--- src/rtl/ctrlpop.sv ---
// Extract-min controller for a 1-indexed binary min-heap in a 256x8 single-port memory.
// Latency: 2 cycles (ROOT, LAST), then 3 per comparison level, 1 for the terminating LEFT probe, 1 for FIN.
// Backpressure: none; start is sampled only in IDLE and ignored while a pop is in flight.
module ctrlpop #(
   parameter int DW = 8,
   parameter int AW = 8
) (
   input  logic          clk,
   input  logic          reset,
   input  logic          start,
   input  logic [DW-1:0] mdout,
   input  logic [AW-1:0] size,
   output logic          sizedec,
   output logic          mwen,
   output logic [AW-1:0] maddr,
   output logic [DW-1:0] mdin,
   output logic [DW-1:0] dout,
   output logic          err,
   output logic          done
);

   localparam logic [2:0] S_IDLE  = 3'd0;
   localparam logic [2:0] S_ROOT  = 3'd1;
   localparam logic [2:0] S_LAST  = 3'd2;
   localparam logic [2:0] S_LEFT  = 3'd3;
   localparam logic [2:0] S_RIGHT = 3'd4;
   localparam logic [2:0] S_COMP  = 3'd5;
   localparam logic [2:0] S_FIN   = 3'd6;
   localparam logic [2:0] S_EMPTY = 3'd7;

   logic [2:0]    state;
   logic [2:0]    nxt;
   logic [AW-1:0] idx;
   logic [DW-1:0] tmp;
   logic [DW-1:0] lc;
   logic [DW-1:0] rc;
   logic          rv;

   // Child indices carry one extra bit so 2*idx never wraps for idx >= 2^(AW-1).
   logic [AW:0]   l;
   logic [AW:0]   r;
   logic [AW:0]   size_w;
   logic          l_ok;
   logic          r_ok;
   logic          take_right;
   logic [DW-1:0] cv;
   logic [AW-1:0] c;
   logic          move;

   assign l      = {idx, 1'b0};
   assign r      = {idx, 1'b1};
   assign size_w = {1'b0, size};
   assign l_ok   = (l <= size_w);
   assign r_ok   = (r <= size_w);

   // Ties between children go left; the child moves up only if strictly smaller than tmp.
   assign take_right = rv && (rc < lc);
   assign cv         = take_right ? rc : lc;
   assign c          = take_right ? r[AW-1:0] : l[AW-1:0];
   assign move       = (cv < tmp);

   // Next-state and memory-port decode; all outputs forced quiet while reset is held
   // so an aborted pop cannot issue a write on the reset edge.
   always_comb begin
      nxt     = state;
      maddr   = '0;
      mwen    = 1'b0;
      mdin    = '0;
      sizedec = 1'b0;
      done    = 1'b0;
      err     = 1'b0;
      case (state)
         S_IDLE: begin
            if (start) begin
               nxt = (size == '0) ? S_EMPTY : S_ROOT;
            end
         end
         S_ROOT: begin
            maddr = AW'(1);
            nxt   = S_LAST;
         end
         S_LAST: begin
            maddr   = size;
            sizedec = 1'b1;
            nxt     = S_LEFT;
         end
         S_LEFT: begin
            if (!l_ok) begin
               nxt = S_FIN;
            end else begin
               maddr = l[AW-1:0];
               nxt   = S_RIGHT;
            end
         end
         S_RIGHT: begin
            maddr = r_ok ? r[AW-1:0] : idx;
            nxt   = S_COMP;
         end
         S_COMP: begin
            if (move) begin
               mwen  = 1'b1;
               maddr = idx;
               mdin  = cv;
               nxt   = S_LEFT;
            end else begin
               nxt = S_FIN;
            end
         end
         S_FIN: begin
            mwen  = 1'b1;
            maddr = idx;
            mdin  = tmp;
            done  = 1'b1;
            nxt   = S_IDLE;
         end
         S_EMPTY: begin
            done = 1'b1;
            err  = 1'b1;
            nxt  = S_IDLE;
         end
         default: nxt = S_IDLE;
      endcase
      if (!reset) begin
         nxt     = S_IDLE;
         maddr   = '0;
         mwen    = 1'b0;
         mdin    = '0;
         sizedec = 1'b0;
         done    = 1'b0;
         err     = 1'b0;
      end
   end

   // State and datapath registers: capture root, last element and children as they are read.
   always_ff @(posedge clk) begin
      if (!reset) begin
         state <= S_IDLE;
         idx   <= '0;
         tmp   <= '0;
         lc    <= '0;
         rc    <= '0;
         rv    <= 1'b0;
         dout  <= '0;
      end else begin
         state <= nxt;
         case (state)
            S_ROOT: begin
               dout <= mdout;
               idx  <= AW'(1);
            end
            S_LAST: tmp <= mdout;
            S_LEFT: begin
               if (l_ok) lc <= mdout;
            end
            S_RIGHT: begin
               if (r_ok) begin
                  rc <= mdout;
                  rv <= 1'b1;
               end else begin
                  rv <= 1'b0;
               end
            end
            S_COMP: begin
               if (move) idx <= c;
            end
            default: ;
         endcase
      end
   end

endmodule

--- config.mk ---
export PLATFORM = asap7
export DESIGN_NAME = ctrlpop
export DESIGN_NICKNAME = d
export VERILOG_FILES = /design/src/rtl/ctrlpop.sv
export SDC_FILE = /design/constraint.sdc
export NUM_CORES = 1
export LEC_CHECK = 0
export ABC_CLOCK_PERIOD_IN_PS = 365
export BUFFER_PORTS_ARGS = -buffer_cell BUFx3_ASAP7_75t_R
export CAP_MARGIN = 10
export CORE_UTILIZATION = 29
export CORNER = BC
export DETAILED_ROUTE_END_ITERATION = 12
export MAX_ROUTING_LAYER = M5
export PLACE_DENSITY_LB_ADDON = 0.12
export SLEW_MARGIN = 20
export SYNTH_ARGS = -nofsm -noshare
export SYNTH_HDL_FRONTEND = slang
export SYNTH_SLANG_ARGS = --single-unit
--- constraint.sdc ---
# times in ps, capacitances in fF
create_clock -name clk -period 365 [get_ports clk]
set_input_delay 18.25 -clock clk [delete_from_list [all_inputs] [get_ports clk]]
set_output_delay 18.25 -clock clk [all_outputs]
set_load 2 [all_outputs]
==> flow_metrics.tcl <==
set metrics [dict create \
    status "finished, violations left" \
    violations "setup timing" \
    cts_root_buffer "BUFx4" \
    insertion_delay_ps 45 \
    cp.required_ps 347 \
    drc 0 \
    m4_wirelength_um 50 \
    netSwitchingPower_mw 0.156 \
    avgSynthCellArea_um2 0.123 \
    switching_share_pct 33.4 \
    cp_cell_sequence "XNOR2x1, OA211x2, AOI221x1, BUFx3, BUFx6f, OAI21x1, AO21x1, MAJx2, AO211x2, AO21x2, BUFx6f, OA33x2, NOR2x1, BUFx3" \
    reg2reg_depth 14 \
    holdPathStages 3 \
    synthTopCellsByCount "NAND2x1, OA211x2, DFFHQNx1" \
    area_delta_synth_final_pct 17.7 \
    grt.total_usage_pct 8.74 \
    ys_ff_latch 44 \
    yosys-top-cells-area "DFFHQNx1, OA211x2, NAND2x1, BUFx2, INVx1" \
    wl_per_cell_um 2.20 \
    dp_slack_ps 14.3 \
    fp.dieH_um 14.6 \
    yosysSeqAreaShare_pct 27.8 \
    start_kind "register" \
    wl_m3_um 575 \
    critPathCaptureType "primary output" \
    dieWidth_um 14.6 \
    final_nets 454 \
    synth_area_um2 46.2 \
    fmax_mhz 2620 \
    slew_headroom_pct 64.0 \
    clockBufferDepth 2 \
    synth_nets 395 \
    skew_ps 3.15 \
    grt_pass1_vias 3561 \
    fin_crit_sh_pct 104 \
    power_density_mw_per_mm2 8590 \
    io_pins 47 \
    synthArstFlopShare_pct 0 \
    antennaDiodeCount 0 \
    initial_core_util_pct 29.5 \
    syn_inst 376 \
    yosys_warnings 1 \
    p_seq_share_pct 44.4 \
    drt_iter0_drc 113 \
    first_pass_iters 4 \
    vias_per_cell 7.03 \
    ir_drop_uv 2140 \
    ys_types 35 \
    ctsHtreeMaxLevel 2 \
    internal_power_mw 0.311 \
    netlist.area_leader.share_pct 27.8 \
    gp_congestion 0.580 \
    coreArea_um2 156 \
    maxSlewViolCount 0 \
    arrival_ps 363 \
    die_area_um2 214 \
    cts.sinks 44 \
    rows 46 \
    pwr-share-clk_pct 23.8 \
    detail-route-antenna-nets 0 \
    slowest_delay_ps 44 \
    hold_viol 0 \
    cp_slowest_cell "DFFHQNx1" \
    worst_hold_path_type "in -> reg" \
    tritoncts "built" \
    vias 3710 \
    m2_length_um 513 \
    drive_gt1_share_pct 45.9 \
    drv_cap 0 \
    ys.flop_type "DFFHQNx1" \
    wl_um 1160 \
    grt_pass1_wl_um 1810 \
    overflow 0 \
    finalSetupViolations 16 \
    timing.final.crit_period_ps 381 \
    dp_hpwl_um 823 \
    worst-path-max-fanout 8 \
    worst_pin_slew_ps 115 \
    worst_slack_ps -16.0 \
    power.leakage_nw 37.6 \
    cts.clk_slew.worst_paths_ps 21 \
    grt_max_degree 55 \
    holdWs_ps 4.38 \
    worstSetupPathType "reg -> out" \
    cts_buffers 5 \
    combPwrFrac_pct 31.8 \
    port-buffer-count 46 \
    rsz0062_at_grt "yes" \
    yosysTopAreaCell "DFFHQNx1" \
]
## state kept, by name, indices dropped and copies added, names as in the netlist
signal and cells:
lc 8, idx 8, rc 8, state 3
dout 8, tmp 8, rv 1
## kinds of logic after synthesis
kind of cell               synth area share [%]
AOI/OAI and AO/OA                          35.1
buffers and inverters                      8.65
DFF                                        27.8
xor gates and xnor gates                   3.22
adders and majority gates                 0.853
and+or+nand+nor                            24.4
## what timing repair did
| item | in CTS | in global routing |
|---|---|---|
| gates cloned | 2 | 0 |
| resized for setup | 4 | 1 |
| setup endpoints to repair | 17 | 17 |
| endpoints found under the hold margin | 30 | 2 |
| hold buffers | 8 | 1 |
| setup buffers | 11 | 0 |
| pin swaps | 11 | 5 |
## per-stage QoR
step                cell area, um^2  std cells  power (mW)  TNS [ps]  util, %
CTS                            54.3        527       0.471      -155     34.7
global placement               51.5        498       0.344         0     32.9
floorplan                      46.2        376       0.330         0        -
detailed placement             51.5        498       0.345         0     32.9
global route                   54.3        528       0.485      -344     34.8
finish                         54.3        528       0.467      -157     34.8
## cells in the final DEF (no fill, tap or decap), types with 8 or more instances in the layout
| cell type | n |
|---|---|
| BUFx3 | 65 |
| AOI21x1 | 11 |
| OR3x1 | 18 |
| NOR2x1 | 15 |
| OR2x2 | 8 |
| AND2x2 | 18 |
| BUFx2 | 9 |
| AND3x1 | 11 |
| OA211x2 | 50 |
| NAND2x1 | 50 |
| OA21x2 | 9 |
| AO21x1 | 17 |
| DFFHQNx1 | 43 |
| INVx1 | 37 |
## path summary, 6_finish.rpt
path                            from             endpoint  slack (ps)
setup / recovery  rc[6]$_SDFFE_PN0P_              mdin[3]         -16
hold / removal              mdout[4]   lc[4]$_SDFFE_PN0P_           4
setup reg to reg  rc[6]$_SDFFE_PN0P_  idx[3]$_SDFFE_PN0P_          36
hold reg to reg      rv$_SDFFE_PN0P_      rv$_SDFFE_PN0P_          50
## cell type report
class                      instances  area (um^2)
timing repair buffer              77         6.78
clock buffer                       6        0.627
clock inverter                     2        0.175
tap                               92         2.68
sequential                        44         12.8
multi-input combinational        270         29.6
inverter                          37         1.62
fill                             772          102
## critical path: cells and delay by family (launching register included)
kind / cells / cell delay [ps]
flops: 1 / 44
simple gates: 1 / 10
fa+ha+maj: 1 / 20
compound gates: 7 / 154
xor+xnor: 1 / 18
buf+inv: 4 / 68
## power groups by stage
stage	clock network [mW]	logic (mW)	registers (mW)
finish	0.111	0.148	0.207
global route	0.121	0.156	0.208
CTS	0.115	0.149	0.207
detailed placement	0	0.130	0.215
global placement	0	0.129	0.215
floorplan	0	0.118	0.212
## routing by layer
metal / track usage [%] / up-vias / part of all wire [%]
M1: - / 1471 / -
M2: 15.2 / 2090 / 44
M3: 14.0 / 129 / 49
M4: 1.47 / 20 / 4.3
M5: 1.73 / 0 / 1.9
M6: - / 0 / 0
M7: - / - / 0
Power figures use the tool's default switching activity.
